$ cat config.mk
export PLATFORM = ihp-sg13g2
export DESIGN_NAME = clause_bcp_ctrl_flat
export DESIGN_NICKNAME = d
export VERILOG_FILES = /design/src/rtl/sat_ctrl_pkg.sv /design/src/rtl/clause_bcp_ctrl_if.sv /design/src/rtl/settle_timer.sv /design/src/rtl/clause_bcp_ctrl.sv /design/src/flat_wrapper.sv
export SDC_FILE = /design/constraint.sdc
export NUM_CORES = 1
export LEC_CHECK = 0
export ABC_AREA = 1
export BUFFER_PORTS_ARGS = -buffer_cell sg13g2_buf_2
export CAP_MARGIN = 10
export CORE_MARGIN = 35
export CORE_UTILIZATION = 54
export DETAILED_ROUTE_END_ITERATION = 8
export PLACE_DENSITY = 0.82
export SLEW_MARGIN = 20
export SYNTH_ARGS = -nofsm -noshare
export SYNTH_HDL_FRONTEND = slang
export SYNTH_HIERARCHICAL = 1
export SYNTH_SLANG_ARGS = --single-unit
export TNS_END_PERCENT = 30
$ cat constraint.sdc
create_clock -name clk -period 1.6 [get_ports clk]
set_input_delay 0.32 -clock clk [delete_from_list [all_inputs] [get_ports clk]]
set_output_delay 0.32 -clock clk [all_outputs]
set_load 0.01 [all_outputs]
$ cat src/rtl/sat_ctrl_pkg.sv
// Shared types and constants for the clause BCP controller: FSM states, result codes,
// freelit count encoding and the classification rule.
package sat_ctrl_pkg;

    localparam int unsigned VAR_W = 3;

    typedef enum logic [2:0] {
        StIdle,
        StLoad,
        StSettle,
        StEval,
        StDrive,
        StCapture,
        StResult
    } state_e;

    localparam logic [1:0] RES_UNDEF    = 2'd0;
    localparam logic [1:0] RES_SAT      = 2'd1;
    localparam logic [1:0] RES_UNIT     = 2'd2;
    localparam logic [1:0] RES_CONFLICT = 2'd3;

    localparam logic [1:0] FLC_ZERO = 2'd0;
    localparam logic [1:0] FLC_ONE  = 2'd1;
    localparam logic [1:0] FLC_TWO  = 2'd2;
    localparam logic [1:0] FLC_MANY = 2'd3;

    // Satisfied wins over any free-literal count.
    function automatic logic [1:0] classify(input logic sat, input logic [1:0] flc);
        logic [1:0] code;
        code = RES_UNDEF;
        if (sat) begin
            code = RES_SAT;
        end else begin
            unique case (flc)
                FLC_ZERO:           code = RES_CONFLICT;
                FLC_ONE:            code = RES_UNIT;
                FLC_TWO, FLC_MANY:  code = RES_UNDEF;
                default:            code = RES_UNDEF;
            endcase
        end
        return code;
    endfunction

endpackage

$ cat src/rtl/clause_bcp_ctrl_if.sv
// Base handshake and lit-row signals of one clause controller.
interface clause_bcp_ctrl_if import sat_ctrl_pkg::*; #(
    parameter int unsigned NUM_LITS = 2
);
    localparam int unsigned VW = NUM_LITS * VAR_W;

    logic                start_valid_i;
    logic                start_ready_o;
    logic [VW-1:0]       var_value_i;
    logic                lit_wr_o;
    logic [VW-1:0]       lit_var_value_o;
    logic [VW-1:0]       lit_var_value_i;
    logic [1:0]          lit_freelitcnt_i;
    logic                lit_clausesat_i;
    logic                lit_imp_drv_o;
    logic                lit_cclause_drv_o;
    logic [NUM_LITS-1:0] lit_cclause_i;
    logic                res_valid_o;
    logic                res_ready_i;
    logic [1:0]          res_code_o;
    logic [VW-1:0]       res_var_value_o;
    logic [NUM_LITS-1:0] res_cclause_o;
    logic                busy_o;
    logic [15:0]         conf_cnt_o;

    modport master (
        input  start_valid_i, var_value_i, lit_var_value_i, lit_freelitcnt_i,
        input  lit_clausesat_i, lit_cclause_i, res_ready_i,
        output start_ready_o, lit_wr_o, lit_var_value_o, lit_imp_drv_o, lit_cclause_drv_o,
        output res_valid_o, res_code_o, res_var_value_o, res_cclause_o, busy_o, conf_cnt_o
    );

    modport slave (
        output start_valid_i, var_value_i, lit_var_value_i, lit_freelitcnt_i,
        output lit_clausesat_i, lit_cclause_i, res_ready_i,
        input  start_ready_o, lit_wr_o, lit_var_value_o, lit_imp_drv_o, lit_cclause_drv_o,
        input  res_valid_o, res_code_o, res_var_value_o, res_cclause_o, busy_o, conf_cnt_o
    );

endinterface

$ cat src/rtl/settle_timer.sv
// 4-bit down-counter timing the freelit chain settle window; done flags the last cycle.
module settle_timer (
    input  logic       clk,
    input  logic       rst,
    input  logic       load,
    input  logic [3:0] load_val,
    input  logic       en,
    output logic       done
);
    logic [3:0] cnt_q;

    always_ff @(posedge clk) begin
        if (rst) begin
            cnt_q <= 4'd0;
        end else if (load) begin
            cnt_q <= load_val;
        end else if (en && cnt_q != 4'd0) begin
            cnt_q <= cnt_q - 4'd1;
        end
    end

    assign done = (cnt_q == 4'd1);

endmodule

$ cat src/rtl/clause_bcp_ctrl.sv
// Clause row sequencer: write values, wait for settle, classify, optionally drive
// implication/conflict and capture, then hand the result to the base.
module clause_bcp_ctrl import sat_ctrl_pkg::*; #(
    parameter int unsigned NUM_LITS      = 2,
    parameter int unsigned SETTLE_CYCLES = 2
) (
    input logic               clk,
    input logic               rst,
    clause_bcp_ctrl_if.master bus
);
    localparam int unsigned VW = NUM_LITS * VAR_W;

    if (SETTLE_CYCLES < 1 || SETTLE_CYCLES > 15) begin : g_bad_settle
        $error("SETTLE_CYCLES must be in 1..15");
    end

    state_e              state_q, state_d;
    logic [VW-1:0]       req_q;
    logic [VW-1:0]       res_var_q;
    logic [NUM_LITS-1:0] res_cc_q;
    logic [1:0]          code_q;
    logic [15:0]         conf_cnt_q;
    logic [1:0]          cls;
    logic                tmr_load, tmr_en, tmr_done;

    settle_timer u_settle_timer (
        .clk      (clk),
        .rst      (rst),
        .load     (tmr_load),
        .load_val (4'(SETTLE_CYCLES)),
        .en       (tmr_en),
        .done     (tmr_done)
    );

    assign cls = classify(bus.lit_clausesat_i, bus.lit_freelitcnt_i);

    always_ff @(posedge clk) begin
        if (rst) begin
            state_q <= StIdle;
        end else begin
            state_q <= state_d;
        end
    end

    always_comb begin
        state_d  = state_q;
        tmr_load = 1'b0;
        tmr_en   = 1'b0;
        unique case (state_q)
            StIdle:    if (bus.start_valid_i) state_d = StLoad;
            StLoad: begin
                tmr_load = 1'b1;
                state_d  = StSettle;
            end
            StSettle: begin
                tmr_en = 1'b1;
                if (tmr_done) state_d = StEval;
            end
            StEval:    state_d = (cls == RES_UNIT || cls == RES_CONFLICT) ? StDrive : StResult;
            StDrive:   state_d = StCapture;
            StCapture: state_d = StResult;
            StResult:  if (bus.res_ready_i) state_d = StIdle;
            default:   state_d = StIdle;
        endcase
    end

    // Row inputs are only looked at in EVAL and CAPTURE.
    always_ff @(posedge clk) begin
        if (rst) begin
            req_q     <= '0;
            code_q    <= RES_UNDEF;
            res_var_q <= '0;
            res_cc_q  <= '0;
        end else begin
            if (state_q == StIdle && bus.start_valid_i) begin
                req_q <= bus.var_value_i;
            end
            if (state_q == StEval) begin
                code_q    <= cls;
                res_var_q <= req_q;
                res_cc_q  <= '0;
            end
            if (state_q == StCapture) begin
                if (code_q == RES_UNIT) begin
                    res_var_q <= bus.lit_var_value_i;
                end else begin
                    res_cc_q <= bus.lit_cclause_i;
                end
            end
        end
    end

    always_ff @(posedge clk) begin
        if (rst) begin
            conf_cnt_q <= 16'd0;
        end else if (state_q == StResult && bus.res_ready_i && code_q == RES_CONFLICT &&
                     conf_cnt_q != 16'hFFFF) begin
            conf_cnt_q <= conf_cnt_q + 16'd1;
        end
    end

    assign bus.start_ready_o     = (state_q == StIdle);
    assign bus.busy_o            = (state_q != StIdle);
    assign bus.lit_wr_o          = (state_q == StLoad);
    assign bus.lit_var_value_o   = req_q;
    assign bus.lit_imp_drv_o     = (state_q == StDrive) && (code_q == RES_UNIT);
    assign bus.lit_cclause_drv_o = (state_q == StDrive) && (code_q == RES_CONFLICT);
    assign bus.res_valid_o       = (state_q == StResult);
    assign bus.res_code_o        = code_q;
    assign bus.res_var_value_o   = res_var_q;
    assign bus.res_cclause_o     = res_cc_q;
    assign bus.conf_cnt_o        = conf_cnt_q;

endmodule

$ cat src/flat_wrapper.sv
// flat-port wrapper written by rule: the top's interface ports become plain ports
module clause_bcp_ctrl_flat import sat_ctrl_pkg::*;
#(
    parameter int unsigned NUM_LITS      = 2,
    parameter int unsigned SETTLE_CYCLES = 2
)
  (clk, rst, bus_start_valid_i, bus_var_value_i, bus_lit_var_value_i, bus_lit_freelitcnt_i, bus_lit_clausesat_i, bus_lit_cclause_i, bus_res_ready_i, bus_start_ready_o, bus_lit_wr_o, bus_lit_var_value_o, bus_lit_imp_drv_o, bus_lit_cclause_drv_o, bus_res_valid_o, bus_res_code_o, bus_res_var_value_o, bus_res_cclause_o, bus_busy_o, bus_conf_cnt_o);
  clause_bcp_ctrl_if #(.NUM_LITS(NUM_LITS)) bus_i ();
  input logic clk;
  input logic rst;
  input wire logic [$bits(bus_i.start_valid_i)-1:0] bus_start_valid_i;
  input wire logic [$bits(bus_i.var_value_i)-1:0] bus_var_value_i;
  input wire logic [$bits(bus_i.lit_var_value_i)-1:0] bus_lit_var_value_i;
  input wire logic [$bits(bus_i.lit_freelitcnt_i)-1:0] bus_lit_freelitcnt_i;
  input wire logic [$bits(bus_i.lit_clausesat_i)-1:0] bus_lit_clausesat_i;
  input wire logic [$bits(bus_i.lit_cclause_i)-1:0] bus_lit_cclause_i;
  input wire logic [$bits(bus_i.res_ready_i)-1:0] bus_res_ready_i;
  output wire logic [$bits(bus_i.start_ready_o)-1:0] bus_start_ready_o;
  output wire logic [$bits(bus_i.lit_wr_o)-1:0] bus_lit_wr_o;
  output wire logic [$bits(bus_i.lit_var_value_o)-1:0] bus_lit_var_value_o;
  output wire logic [$bits(bus_i.lit_imp_drv_o)-1:0] bus_lit_imp_drv_o;
  output wire logic [$bits(bus_i.lit_cclause_drv_o)-1:0] bus_lit_cclause_drv_o;
  output wire logic [$bits(bus_i.res_valid_o)-1:0] bus_res_valid_o;
  output wire logic [$bits(bus_i.res_code_o)-1:0] bus_res_code_o;
  output wire logic [$bits(bus_i.res_var_value_o)-1:0] bus_res_var_value_o;
  output wire logic [$bits(bus_i.res_cclause_o)-1:0] bus_res_cclause_o;
  output wire logic [$bits(bus_i.busy_o)-1:0] bus_busy_o;
  output wire logic [$bits(bus_i.conf_cnt_o)-1:0] bus_conf_cnt_o;
  assign bus_i.start_valid_i = bus_start_valid_i;
  assign bus_i.var_value_i = bus_var_value_i;
  assign bus_i.lit_var_value_i = bus_lit_var_value_i;
  assign bus_i.lit_freelitcnt_i = bus_lit_freelitcnt_i;
  assign bus_i.lit_clausesat_i = bus_lit_clausesat_i;
  assign bus_i.lit_cclause_i = bus_lit_cclause_i;
  assign bus_i.res_ready_i = bus_res_ready_i;
  assign bus_start_ready_o = bus_i.start_ready_o;
  assign bus_lit_wr_o = bus_i.lit_wr_o;
  assign bus_lit_var_value_o = bus_i.lit_var_value_o;
  assign bus_lit_imp_drv_o = bus_i.lit_imp_drv_o;
  assign bus_lit_cclause_drv_o = bus_i.lit_cclause_drv_o;
  assign bus_res_valid_o = bus_i.res_valid_o;
  assign bus_res_code_o = bus_i.res_code_o;
  assign bus_res_var_value_o = bus_i.res_var_value_o;
  assign bus_res_cclause_o = bus_i.res_cclause_o;
  assign bus_busy_o = bus_i.busy_o;
  assign bus_conf_cnt_o = bus_i.conf_cnt_o;
  clause_bcp_ctrl #(.NUM_LITS(NUM_LITS), .SETTLE_CYCLES(SETTLE_CYCLES)) u_core (.clk(clk), .rst(rst), .bus(bus_i));
endmodule
==> impl_summary.log, run 1 <==
INFO  metric grt_overflow_total = 0
INFO  metric design.portCount = 59
INFO  metric global_route.usage.total = 0.0495
INFO  metric post_synthesis_instance_area = 3860 um^2
INFO  metric std_cell_rows = 21
INFO  metric first_iter_violations = 111
INFO  metric synth-seq-area-share = 0.495
INFO  metric final_hold_violation_count = 0
INFO  metric htree_levels = 3
INFO  metric route.final.wire_length = 8.92 mm
INFO  metric nNetsFinal = 409
INFO  metric number_of_sinks_handled_by_clock_tree_synthesis = 39
INFO  metric setup_tns_final = 0 ns
INFO  metric hold_path_depth = 2
INFO  metric initial_core_utilization = 0.576
INFO  metric cts_hold_repair.buffers = 0
INFO  metric worstSetupPathType = reg2reg
INFO  metric synthDominantCellAreaShare = 0.495
INFO  metric critical_path_peak_fanout = 5
INFO  metric via_count = 2047
INFO  metric synthesis.instances = 271
INFO  metric max_cap_viol_count = 0
INFO  metric cts-root-buf = sg13g2_buf_4
INFO  metric maxSlewHeadroom = 0.853
INFO  metric core_area = 6710 um^2
INFO  metric grt_setup_unrepaired = yes
INFO  metric worst_r2r_path_depth = 12
INFO  metric layout_common_cells = sg13g2_buf_2, sg13g2_nand2_1, sg13g2_tiehi
INFO  metric floorplan_die_area = 23900 um^2
INFO  metric layout.core_utilization = 0.726
INFO  metric yosys-mux-area-fraction = 0
INFO  metric final.setup.worst_slack = 0.0959 ns
INFO  metric final-max-slew-violation-count = 0
INFO  metric last_weighted_congestion_value_of_the_routability_driven_placer = 0.532
INFO  metric cts.clk_slew.worst_paths = 0.04 ns
INFO  metric timing.reg2reg.setup_slack = 0.1 ns
INFO  metric finalCritPeriodShare = 0.940
INFO  metric cp-start-kind = flop
INFO  metric layout-area-overhead-vs-synth = 26.1%
INFO  metric post-route-min-period = 1.50 ns
INFO  metric finClkSkew = 0.00541 ns
INFO  metric synthSimpleGateAreaFrac = 0.279
INFO  metric first_global_vias = 1967
INFO  metric cellLeakagePower = 0.136 uW
INFO  metric post-route-drc-count = 0
INFO  metric detailedPlacementHpwl = 7.48 mm
INFO  metric fin_cells = 387
INFO  metric arrival = 1.60 ns
INFO  metric share_of_post_route_cells_with_drive_strength_above_1 = 0.214
INFO  metric status = complete, no violations
INFO  metric max_slew.worst_pin.slew = 0.368 ns
INFO  metric synth-xor-area-share = 0.0263
INFO  metric detailedRoute.firstPassIterationCount = 4
INFO  metric min_from = rst
INFO  metric synth.top_cells.by_area = sg13g2_dfrbpq_1, sg13g2_a21oi_1, sg13g2_nand2_1
INFO  metric fanout_violations = 0
INFO  metric maximum_resistive_drop_on_vdd = 6.89 mV
INFO  metric global_route_wire_length_before_repair = 13.1 mm
INFO  metric synth.largest_area_cell = sg13g2_dfrbpq_1
INFO  metric critical_path.endpoint_type = flop
INFO  metric fp.dieH = 155 um
INFO  metric chipWidth = 155 um
INFO  metric antenna_cells = 0
INFO  metric final_common_cell = sg13g2_buf_2
INFO  metric worstSkewPairLatency = 0.22 ns
INFO  metric finalSetupViolations = 0
INFO  metric timing.hold.worst.class = in2reg
INFO  metric port_buffers = 58
INFO  metric yosys_register_bits = 39
INFO  metric worst-endpoint-required = 1.70 ns
INFO  metric min_delay_worst_endpoint = u_core/bus.res_cclause_o[1]$_SDFF_PP0_
INFO  metric route.detailed.wl_per_inst = 23.0 um
INFO  metric cts-root-to-sink-buffers = 2
INFO  metric regToRegStartpoint = u_core/bus.conf_cnt_o[0]$_SDFFE_PP0P_
INFO  metric postSynthAreaPerCell = 14.3 um^2
INFO  metric synth_comb_area_leader = simple AND/OR/NAND/NOR gates
INFO  metric placedCellCount = 374
INFO  metric taps = 0
INFO  metric fmax = 0.665 GHz
INFO  metric synthesis.yosys.warnings = 5
INFO  metric detail_route.vias_per_cell = 5.29
INFO  metric drtAntennaViolNets = 0
INFO  metric post-layout-total-power = 2580 uW
INFO  metric crit-reg2reg-capture = u_core/bus.conf_cnt_o[9]$_SDFFE_PP0P_
INFO  metric number_of_unique_standard_cell_types_used_by_synthesis = 25
INFO  metric p_per_area = 529 nW/um^2
INFO  metric numCtsBuffers = 9
INFO  metric cts_tree = built
INFO  metric synth_compound_gate_area_share = 0.125
INFO  metric grt_start_max_net_pins = 9
INFO  metric placement.setup.worst_slack = 0.0797 ns
INFO  metric number_of_antenna_violations_at_the_first_check_in_global_routing = 0
registers in the layout, summed over array words and instances (netlist names):
| register | cells |
|---|---|
| u_core/bus.conf_cnt_o | 16 |
| u_core/bus.lit_var_value_o | 6 |
| u_core/bus.res_cclause_o | 2 |
| u_core/bus.res_code_o | 2 |
| u_core/bus.res_var_value_o | 6 |
| u_core/state_q | 3 |
| u_core/u_settle_timer/cnt_q | 4 |
critical path, cell delays in order (launching register included):
cell	delay [ns]
sg13g2_dfrbpq_1	0.22
sg13g2_nand2_2	0.09
sg13g2_nor3_2	0.15
sg13g2_nand4_1	0.19
sg13g2_nor3_2	0.11
sg13g2_nand4_1	0.13
sg13g2_buf_2	0.11
sg13g2_buf_1	0.08
sg13g2_buf_1	0.11
sg13g2_nand2_1	0.06
sg13g2_nand2_1	0.05
sg13g2_nand2_1	0.04
sg13g2_nor2_1	0.03
repair_timing:
| item | 4_1_cts | 5_1_grt |
|---|---|---|
| resized for setup | 0 | 1 |
| endpoints found under the hold margin | 0 | 0 |
| setup buffers | 0 | 3 |
| endpoints found under the setup margin | 0 | 15 |
report_power, final:
part | internal (uW) | switching, uW
registers | 1500 | 74.9
clock network | 208 | 216
logic | 215 | 365
worst max-delay path by stage:
stage	slack (ns)	cells past startpoint	start	endpoint
2_1_floorplan	0.34	10	u_core/bus.conf_cnt_o[1]$_SDFFE_PP0P_	u_core/bus.conf_cnt_o[14]$_SDFFE_PP0P_
3_3_place_gp	0.22	7	u_core/state_q[1]$_SDFFE_PP0P_	u_core/bus.conf_cnt_o[5]$_SDFFE_PP0P_
3_5_place_dp	0.08	9	u_core/bus.conf_cnt_o[1]$_SDFFE_PP0P_	u_core/bus.conf_cnt_o[6]$_SDFFE_PP0P_
5_1_grt	-0.01	11	u_core/bus.conf_cnt_o[0]$_SDFFE_PP0P_	u_core/bus.conf_cnt_o[10]$_SDFFE_PP0P_
4_1_cts	0.07	9	u_core/bus.conf_cnt_o[1]$_SDFFE_PP0P_	u_core/bus.conf_cnt_o[6]$_SDFFE_PP0P_
6_report	0.1	12	u_core/bus.conf_cnt_o[0]$_SDFFE_PP0P_	u_core/bus.conf_cnt_o[9]$_SDFFE_PP0P_
cells by family (layout without fill, tap and decap cells):
| logic type | after synthesis | in the layout |
|---|---|---|
| other | 3 | 43 |
| buffers and inverters | 44 | 120 |
| DFF | 39 | 39 |
| and+or+nand+nor | 126 | 126 |
| xor gates and xnor gates | 7 | 7 |
| AOI/OAI and AO/OA | 52 | 52 |
final cells by class:
class	instances	area [um^2]
Clock buffer	9	131
Inverter	36	198
Timing Repair Buffer	74	644
Clock inverter	1	5.44
Sequential cell	39	1910
Tie cell	43	312
Fill cell	329	1840
Multi-Input combinational cell	185	1670
routing by layer:
layer / GRT usage / part of all wire / routed length, um
Metal2: 0.125 / 0.55 / 4900
Metal3: 0.0776 / 0.43 / 3860
Metal4: 0 / 0.018 / 162
Metal5: 0 / 0.00034 / 3
synth_stat cells (all sizes together):
master,number
buf,8
tielo,1
nor3,13
nand2b,3
a21oi,33
nor2b,12
nand4,4
xor2,2
dfrbpq,39
a22oi,6
and2,1
nor2,27
nand3,21
tiehi,2
inv,36
xnor2,5
nand2,45
o21ai,13
metrics by stage:
step | cell area (um^2) | hold slack (ns)
2_1_floorplan | 4150 | 0.297
5_1_grt | 4870 | 0.225
4_1_cts | 4840 | 0.234
6_report | 4870 | 0.247
3_3_place_gp | 4700 | 0.286
3_5_place_dp | 4700 | 0.296
Power figures use the tool's default switching activity.
==> run 2: changes to the inputs <==
--- a/config.mk
+++ b/config.mk
@@ -8,10 +8,11 @@
 export ABC_AREA = 1
 export BUFFER_PORTS_ARGS = -buffer_cell sg13g2_buf_2
 export CAP_MARGIN = 10
+export CORE_ASPECT_RATIO = 1.5
 export CORE_MARGIN = 35
-export CORE_UTILIZATION = 54
+export CORE_UTILIZATION = 35
 export DETAILED_ROUTE_END_ITERATION = 8
-export PLACE_DENSITY = 0.82
+export SKIP_CTS_REPAIR_TIMING = 1
 export SLEW_MARGIN = 20
 export SYNTH_ARGS = -nofsm -noshare
 export SYNTH_HDL_FRONTEND = slang
==> run 2 against run 1 <==
Sequential power about the same. Via count decreased by 3.9%. Power decreased by 0.42%. Critical endpoint is now u_core/bus.conf_cnt_o[0]$_SDFFE_PP0P_. First-iteration DRC count decreased by 2.7%. Sequential cell count unchanged. Count of clock-buffer cells in the layout unchanged. Sequential share of layout area decreased by 0.28 points. Routed wire length decreased by 1.9%. Highest routed layer is now Metal4. Largest power group unchanged. Fmax increased by 2.5%.
==> impl_summary.log, run 2 (synthesis results as in run 1) <==
INFO  metric status = complete, no violations
INFO  metric share_of_post_route_cells_with_drive_strength_above_1 = 0.223 (+0.00861)
INFO  metric taps = 0 (unchanged)
INFO  metric largest_reg_flops = 16 (unchanged)
INFO  metric chipWidth = 156 um (+0.77%)
INFO  metric route.detailed.wl_per_inst = 22.4 um (-2.7%)
INFO  metric cp_slowest_stage_delay = 0.22 ns (about the same)
INFO  metric std_cell_rows = 33 (+57%)
INFO  metric max_slew.worst_pin.slew = 0.385 ns (+0.0167 ns)
INFO  metric layout-area-overhead-vs-synth = 27.0%
INFO  metric core_area = 10700 um^2 (+59%)
INFO  metric hold_path_depth = 2 (unchanged)
INFO  metric critical_path.endpoint_type = flop
INFO  metric timing.reg2reg.setup_slack = 0.13 ns (+0.04 ns)
INFO  metric number_of_sinks_handled_by_clock_tree_synthesis = 39 (unchanged)
INFO  metric p_per_area = 523 nW/um^2 (-1.1%)
INFO  metric finClkSkew = 0.00731 ns (+0.00189 ns)
INFO  metric finalCritPeriodShare = 0.917 (-0.0232)
INFO  metric cts-root-buf = sg13g2_buf_4
INFO  metric cts.clk_slew.worst_paths = 0.05 ns (about the same)
INFO  metric initial_core_utilization = 0.362 (-0.214)
INFO  metric global_route.usage.total = 0.0394 (-0.0101)
INFO  metric min_delay_worst_endpoint = u_core/u_settle_timer/cnt_q[1]$_SDFFE_PP0P_
INFO  metric final-max-slew-violation-count = 0 (unchanged)
INFO  metric slowest_stage = sg13g2_dfrbpq_1
INFO  metric cp-start-kind = flop
INFO  metric finalSetupViolations = 0 (unchanged)
INFO  metric number_of_antenna_violations_at_the_first_check_in_global_routing = 0 (unchanged)
INFO  metric grt_start_max_net_pins = 9 (unchanged)
INFO  metric cts-root-to-sink-buffers = 2 (unchanged)
INFO  metric post-route-drc-count = 0 (unchanged)
INFO  metric port_buffers = 58 (unchanged)
INFO  metric max_cap_viol_count = 0 (unchanged)
INFO  metric post-route-min-period = 1.47 ns (-0.0372 ns)
INFO  metric min_from = rst
INFO  metric fp.dieH = 199 um (+29%)
INFO  metric htree_levels = 3 (unchanged)
INFO  metric fmax = 0.682 GHz (+2.5%)
INFO  metric crit-reg2reg-capture = u_core/bus.conf_cnt_o[0]$_SDFFE_PP0P_
INFO  metric setup_tns_final = 0 ns (unchanged)
INFO  metric fanout_violations = 0 (unchanged)
INFO  metric post-layout-total-power = 2570 uW (-0.42%)
INFO  metric floorplan_die_area = 30900 um^2 (+30%)
INFO  metric first_iter_violations = 108 (-2.7%)
INFO  metric detailedPlacementHpwl = 7.21 mm (-3.6%)
INFO  metric final_hold_violation_count = 0 (unchanged)
INFO  metric timing.hold.worst.class = in2reg
INFO  metric nNetsFinal = 412 (+0.73%)
INFO  metric regToRegStartpoint = u_core/bus.conf_cnt_o[1]$_SDFFE_PP0P_
INFO  metric worstSetupPathType = reg2reg
INFO  metric layout.core_utilization = 0.460 (-0.266)
INFO  metric drtAntennaViolNets = 0 (unchanged)
INFO  metric worst-endpoint-required = 1.71 ns (about the same)
INFO  metric first_global_vias = 1919 (-2.4%)
INFO  metric global_route_wire_length_before_repair = 13.2 mm (+0.50%)
INFO  metric layout_common_cells = sg13g2_buf_2, sg13g2_nand2_1, sg13g2_tiehi
INFO  metric numCtsBuffers = 9 (unchanged)
INFO  metric worst_r2r_path_depth = 10 (-2)
INFO  metric grt_overflow_total = 0 (unchanged)
INFO  metric cellLeakagePower = 0.370 uW (+170%)
INFO  metric cts_tree = built
INFO  metric detailedRoute.firstPassIterationCount = 4 (unchanged)
INFO  metric antenna_cells = 0 (unchanged)
INFO  metric worstSkewPairLatency = 0.23 ns (about the same)
INFO  metric route.final.wire_length = 8.75 mm (-1.9%)
INFO  metric crit_path_cell_trace = nand2_2, nor3_2, nand4_1, nor3_2, nand4_1, buf_2, buf_2, nand2_1, nand2_1, a21oi_1
INFO  metric critical_path_peak_fanout = 8 (+3)
INFO  metric maxSlewHeadroom = 0.847 (-0.00668)
INFO  metric final_common_cell = sg13g2_buf_2
INFO  metric design.portCount = 59 (unchanged)
INFO  metric arrival = 1.57 ns (-0.03 ns)
INFO  metric last_weighted_congestion_value_of_the_routability_driven_placer = 0.519 (-2.5%)
INFO  metric grt_setup_unrepaired = no
INFO  metric maximum_resistive_drop_on_vdd = 6.17 mV (-11%)
INFO  metric detail_route.vias_per_cell = 5.04 (-4.6%)
INFO  metric via_count = 1967 (-3.9%)
run 2: area by class of cell:
| type | instances | area [um^2] |
|---|---|---|
| tie | 43 | 312 |
| inverter | 36 | 198 |
| multi-input combinational | 185 | 1680 |
| fill | 689 | 5750 |
| sequential | 39 | 1910 |
| clock inverter | 1 | 5.44 |
| clock buffer | 9 | 131 |
| timing repair buffer | 77 | 670 |
run 2: metrics by stage:
stage | std cells | hold slack (ns) | area, um^2 | setup WS (ns)
floorplan | 311 | 0.297 | 4150 | 0.335
global placement | 374 | 0.286 | 4710 | 0.129
detailed placement | 374 | 0.296 | 4710 | 0.0674
CTS | 384 | 0.244 | 4840 | 0.0446
global route | 390 | 0.242 | 4900 | 0.0125
finish | 390 | 0.261 | 4900 | 0.133
run 2: worst max-delay path by stage:
stage,start,to,slack [ns]
final,u_core/bus.conf_cnt_o[1]$_SDFFE_PP0P_,u_core/bus.conf_cnt_o[0]$_SDFFE_PP0P_,0.13
after CTS,u_core/bus.conf_cnt_o[1]$_SDFFE_PP0P_,u_core/bus.conf_cnt_o[0]$_SDFFE_PP0P_,0.04
after global placement,u_core/bus.conf_cnt_o[1]$_SDFFE_PP0P_,u_core/bus.conf_cnt_o[0]$_SDFFE_PP0P_,0.13
after detailed placement,u_core/bus.conf_cnt_o[1]$_SDFFE_PP0P_,u_core/bus.conf_cnt_o[0]$_SDFFE_PP0P_,0.07
after global routing,u_core/bus.conf_cnt_o[1]$_SDFFE_PP0P_,u_core/bus.conf_cnt_o[15]$_SDFFE_PP0P_,0.01
after floorplan,u_core/bus.conf_cnt_o[1]$_SDFFE_PP0P_,u_core/bus.conf_cnt_o[14]$_SDFFE_PP0P_,0.34
run 2: critical path, delay by kind of cell, from the launching register on:
| family | cells | cell delay [ns] |
|---|---|---|
| AO/OA/AOI/OAI | 1 | 0.06 |
| AND/OR/NAND/NOR | 7 | 0.79 |
| buffers and inverters | 2 | 0.26 |
| flip-flops | 1 | 0.22 |
run 2: routing by layer:
| metal | wire, um | up-vias | part of all wire | track usage |
|---|---|---|---|---|
| Metal5 | 0 | - | 0 | 0 |
| Metal4 | 95 | 0 | 0.011 | 0 |
| Metal3 | 3530 | 20 | 0.40 | 0.0575 |
| Metal2 | 5130 | 842 | 0.59 | 0.105 |
| Metal1 | - | 1105 | - | - |
run 2: power by group:
group          total [uW]  switching, uW  internal, uW
registers            1580           79.3          1500
clock network         430            221           208
logic                 559            345           214
==> run 3: changes to the inputs <==
--- a/config.mk
+++ b/config.mk
@@ -5,13 +5,13 @@
 export SDC_FILE = /design/constraint.sdc
 export NUM_CORES = 1
 export LEC_CHECK = 0
-export ABC_AREA = 1
 export BUFFER_PORTS_ARGS = -buffer_cell sg13g2_buf_2
 export CAP_MARGIN = 10
 export CORE_ASPECT_RATIO = 1.5
 export CORE_MARGIN = 35
 export CORE_UTILIZATION = 35
 export DETAILED_ROUTE_END_ITERATION = 8
+export MAX_ROUTING_LAYER = Metal4
 export SKIP_CTS_REPAIR_TIMING = 1
 export SLEW_MARGIN = 20
 export SYNTH_ARGS = -nofsm -noshare
==> run 3 against run 2 <==
Die area barely moved. First-iteration DRC count fell by 23%. Count of clock-buffer cells in the layout did not move. Register-to-register slack improved by 0.08 ns. Worst hold slack worse by 0.0028 ns. Clock power is 1% lower. Critical endpoint is now u_core/bus.conf_cnt_o[11]$_SDFFE_PP0P_. Largest cell class unchanged.
==> impl_summary.log, run 3 <==
INFO  metric worstSkewPairLatency = 0.23 ns (about the same)
INFO  metric yosys-mux-area-fraction = 0.0469 (+0.0469)
INFO  metric fanout_violations = 0 (unchanged)
INFO  metric synth_top_cells_by_count = sg13g2_dfrbpq_1, sg13g2_nor2_1, sg13g2_a21oi_1, sg13g2_nand2_1, sg13g2_nor3_1
INFO  metric critical_path.endpoint_type = flop
INFO  metric grt_setup_unrepaired = no
INFO  metric synthesis.yosys.warnings = 5 (unchanged)
INFO  metric chipWidth = 156 um (about the same)
INFO  metric grt_overflow_total = 0 (unchanged)
INFO  metric core_area = 10700 um^2 (unchanged)
INFO  metric yosys_register_bits = 39 (unchanged)
INFO  metric layout_common_cells = sg13g2_buf_2, sg13g2_tiehi, sg13g2_dfrbpq_1
INFO  metric status = complete, no violations
INFO  metric synth_compound_gate_area_share = 0.0976 (-0.0272)
INFO  metric number_of_antenna_violations_at_the_first_check_in_global_routing = 0 (unchanged)
INFO  metric last_weighted_congestion_value_of_the_routability_driven_placer = 0.668 (+29%)
INFO  metric layout-area-overhead-vs-synth = 26.3%
INFO  metric largest_reg_flops = 16 (unchanged)
INFO  metric detail_route.vias_per_cell = 5.45 (+8.0%)
INFO  metric floorplan_die_area = 31000 um^2 (about the same)
INFO  metric finalSetupViolations = 0 (unchanged)
INFO  metric global_route.usage.total = 0.0543 (+0.0150)
INFO  metric cts.clk_slew.worst_paths = 0.04 ns (about the same)
INFO  metric share_of_post_route_cells_with_drive_strength_above_1 = 0.215 (-0.00761)
INFO  metric cts-root-buf = sg13g2_buf_4
INFO  metric first_iter_violations = 83 (-23%)
INFO  metric nNetsFinal = 384 (-6.8%)
INFO  metric number_of_sinks_handled_by_clock_tree_synthesis = 39 (unchanged)
INFO  metric final-max-slew-violation-count = 0 (unchanged)
INFO  metric slowest_stage = sg13g2_or4_1
INFO  metric p_per_area = 400 nW/um^2 (-24%)
INFO  metric number_of_unique_standard_cell_types_used_by_synthesis = 29 (+16%)
INFO  metric cellLeakagePower = 0.375 uW (+1.3%)
INFO  metric final_hold_violation_count = 0 (unchanged)
INFO  metric synth.top_cells.by_area = sg13g2_dfrbpq_1, sg13g2_a21oi_1, sg13g2_nor2_1
INFO  metric max_cap_viol_count = 0 (unchanged)
INFO  metric fp.dieH = 199 um (about the same)
INFO  metric max_slew.worst_pin.slew = 0.363 ns (-0.0218 ns)
INFO  metric post-route-drc-count = 0 (unchanged)
INFO  metric antenna_cells = 0 (unchanged)
INFO  metric critical_path_peak_fanout = 8 (unchanged)
INFO  metric cts-root-to-sink-buffers = 2 (unchanged)
INFO  metric timing.hold.worst.class = in2reg
INFO  metric fmax = 0.719 GHz (+5.5%)
INFO  metric synth_comb_area_leader = simple AND/OR/NAND/NOR gates
INFO  metric drtAntennaViolNets = 0 (unchanged)
INFO  metric port_buffers = 58 (unchanged)
INFO  metric global_route_wire_length_before_repair = 13.4 mm (+2.2%)
INFO  metric cp-start-kind = flop
INFO  metric cts_tree = built
INFO  metric synthSimpleGateAreaFrac = 0.315 (+0.0365)
INFO  metric synth.largest_area_cell = sg13g2_dfrbpq_1
INFO  metric detailedRoute.firstPassIterationCount = 4 (unchanged)
INFO  metric synthDominantCellAreaShare = 0.494 (about the same)
INFO  metric arrival = 1.50 ns (-0.07 ns)
INFO  metric htree_levels = 3 (unchanged)
INFO  metric route.detailed.wl_per_inst = 24.2 um (+8.1%)
INFO  metric detailedPlacementHpwl = 7.25 mm (+0.49%)
INFO  metric grt_start_max_net_pins = 9 (unchanged)
INFO  metric std_cell_rows = 33 (unchanged)
INFO  metric postSynthAreaPerCell = 15.8 um^2 (+11%)
INFO  metric post-route-min-period = 1.39 ns (-0.0770 ns)
INFO  metric worstSetupPathType = reg2reg
INFO  metric synth-xor-area-share = 0 (-0.0263)
INFO  metric cp_slowest_stage_delay = 0.34 ns (+0.12 ns)
INFO  metric post_synthesis_instance_area = 3860 um^2 (about the same)
INFO  metric maximum_resistive_drop_on_vdd = 4.13 mV (-33%)
INFO  metric final_common_cell = sg13g2_buf_2
INFO  metric worst-endpoint-required = 1.71 ns (about the same)
INFO  metric yosys.cell_count.top_type = sg13g2_dfrbpq_1
INFO  metric synth-seq-area-share = 0.494 (about the same)
INFO  metric numCtsBuffers = 9 (unchanged)
INFO  metric first_global_vias = 2019 (+5.2%)
INFO  metric route.final.wire_length = 8.77 mm (+0.30%)
INFO  metric crit_path_cell_trace = nand3b_1, or4_1, nor4_1, mux2_1
INFO  metric design.portCount = 59 (unchanged)
INFO  metric taps = 0 (unchanged)
INFO  metric maxSlewHeadroom = 0.855 (+0.00869)
INFO  metric dominantRegCellSynth = sg13g2_dfrbpq_1
INFO  metric setup_tns_final = 0 ns (unchanged)
INFO  metric via_count = 1972 (+0.25%)
INFO  metric synthesis.instances = 245 (-9.6%)
INFO  metric finClkSkew = 0.00443 ns (-0.00288 ns)
INFO  metric initial_core_utilization = 0.363 (about the same)
INFO  metric finalCritPeriodShare = 0.869 (-0.0481)
INFO  metric fin_worst_hold_slack = 0.258 ns (-0.00275 ns)
==> run 3: changes by cell type after synthesis, sizes merged, moves of 3 or more <==
cell	previous run	this run
inv	36	16
nor4	0	10
and2	1	5
o21ai	13	10
nand2	45	18
nand3b	0	7
or2	0	6
nor3	13	22
a21oi	33	24
nand3	21	12
xnor2	5	0
mux2	0	10
a22oi	6	1
a221oi	0	4
==> run 3: final timing paths <==
kind              slack [ns]                                endpoint  cells after the start                                    from
setup / recovery        0.21  u_core/bus.conf_cnt_o[11]$_SDFFE_PP0P_                      4          u_core/state_q[1]$_SDFFE_PP0P_
hold / removal          0.26  u_core/bus.res_cclause_o[0]$_SDFF_PP0_                      3                    bus_lit_cclause_i[0]
setup reg to reg        0.21  u_core/bus.conf_cnt_o[11]$_SDFFE_PP0P_                      4          u_core/state_q[1]$_SDFFE_PP0P_
hold reg to reg         0.31  u_core/bus.res_cclause_o[0]$_SDFF_PP0_                      2  u_core/bus.res_cclause_o[0]$_SDFF_PP0_
==> run 3: kinds of logic (layout without fill, tap and decap cells) <==
kind of cell,count (synthesis),in the layout
and+or+nand+nor,129,129
DFF,39,39
buffers and inverters,25,102
muxes,10,10
AOI/OAI and AO/OA,39,39
other,3,43
==> run 3: report_power, final <==
part | total, uW | internal, uW | switching, uW
logic | 154 | 67.7 | 86.0
clock network | 425 | 208 | 217
registers | 1370 | 1350 | 19.2
total | 1950 | 1630 | 323
==> run 3: cell type report <==
class	count	area, um^2
clock buffers	9	131
clock inverters	1	5.44
fillers	671	5780
inverters	16	87.1
multi-input cells	178	1780
flip-flops and latches	39	1910
tie cells	43	312
repair buffers	76	659
==> run 3: worst max-delay path, delay by kind of cell (launching register included) <==
family | cells | cell delay (ns)
flip-flops | 1 | 0.27
multiplexers | 1 | 0.20
AND/OR/NAND/NOR | 3 | 0.81
==> run 3: routing by layer <==
metal	vias up	wire [um]	global-route usage
Metal1	1080	-	-
Metal2	873	4910	0.102
Metal3	19	3760	0.0596
Metal4	0	107	0
Metal5	-	0	-
==> run 3: through the flow <==
step	util	setup slack [ns]	total power [uW]	std cells	instance area, um^2
floorplan	-	0.283	1480	285	4150
global placement	0.445	0.184	1540	352	4750
detailed placement	0.445	0.150	1540	352	4750
CTS	0.458	0.189	1970	362	4880
global route	0.458	0.0808	2030	362	4880
finish	0.458	0.210	1950	362	4880
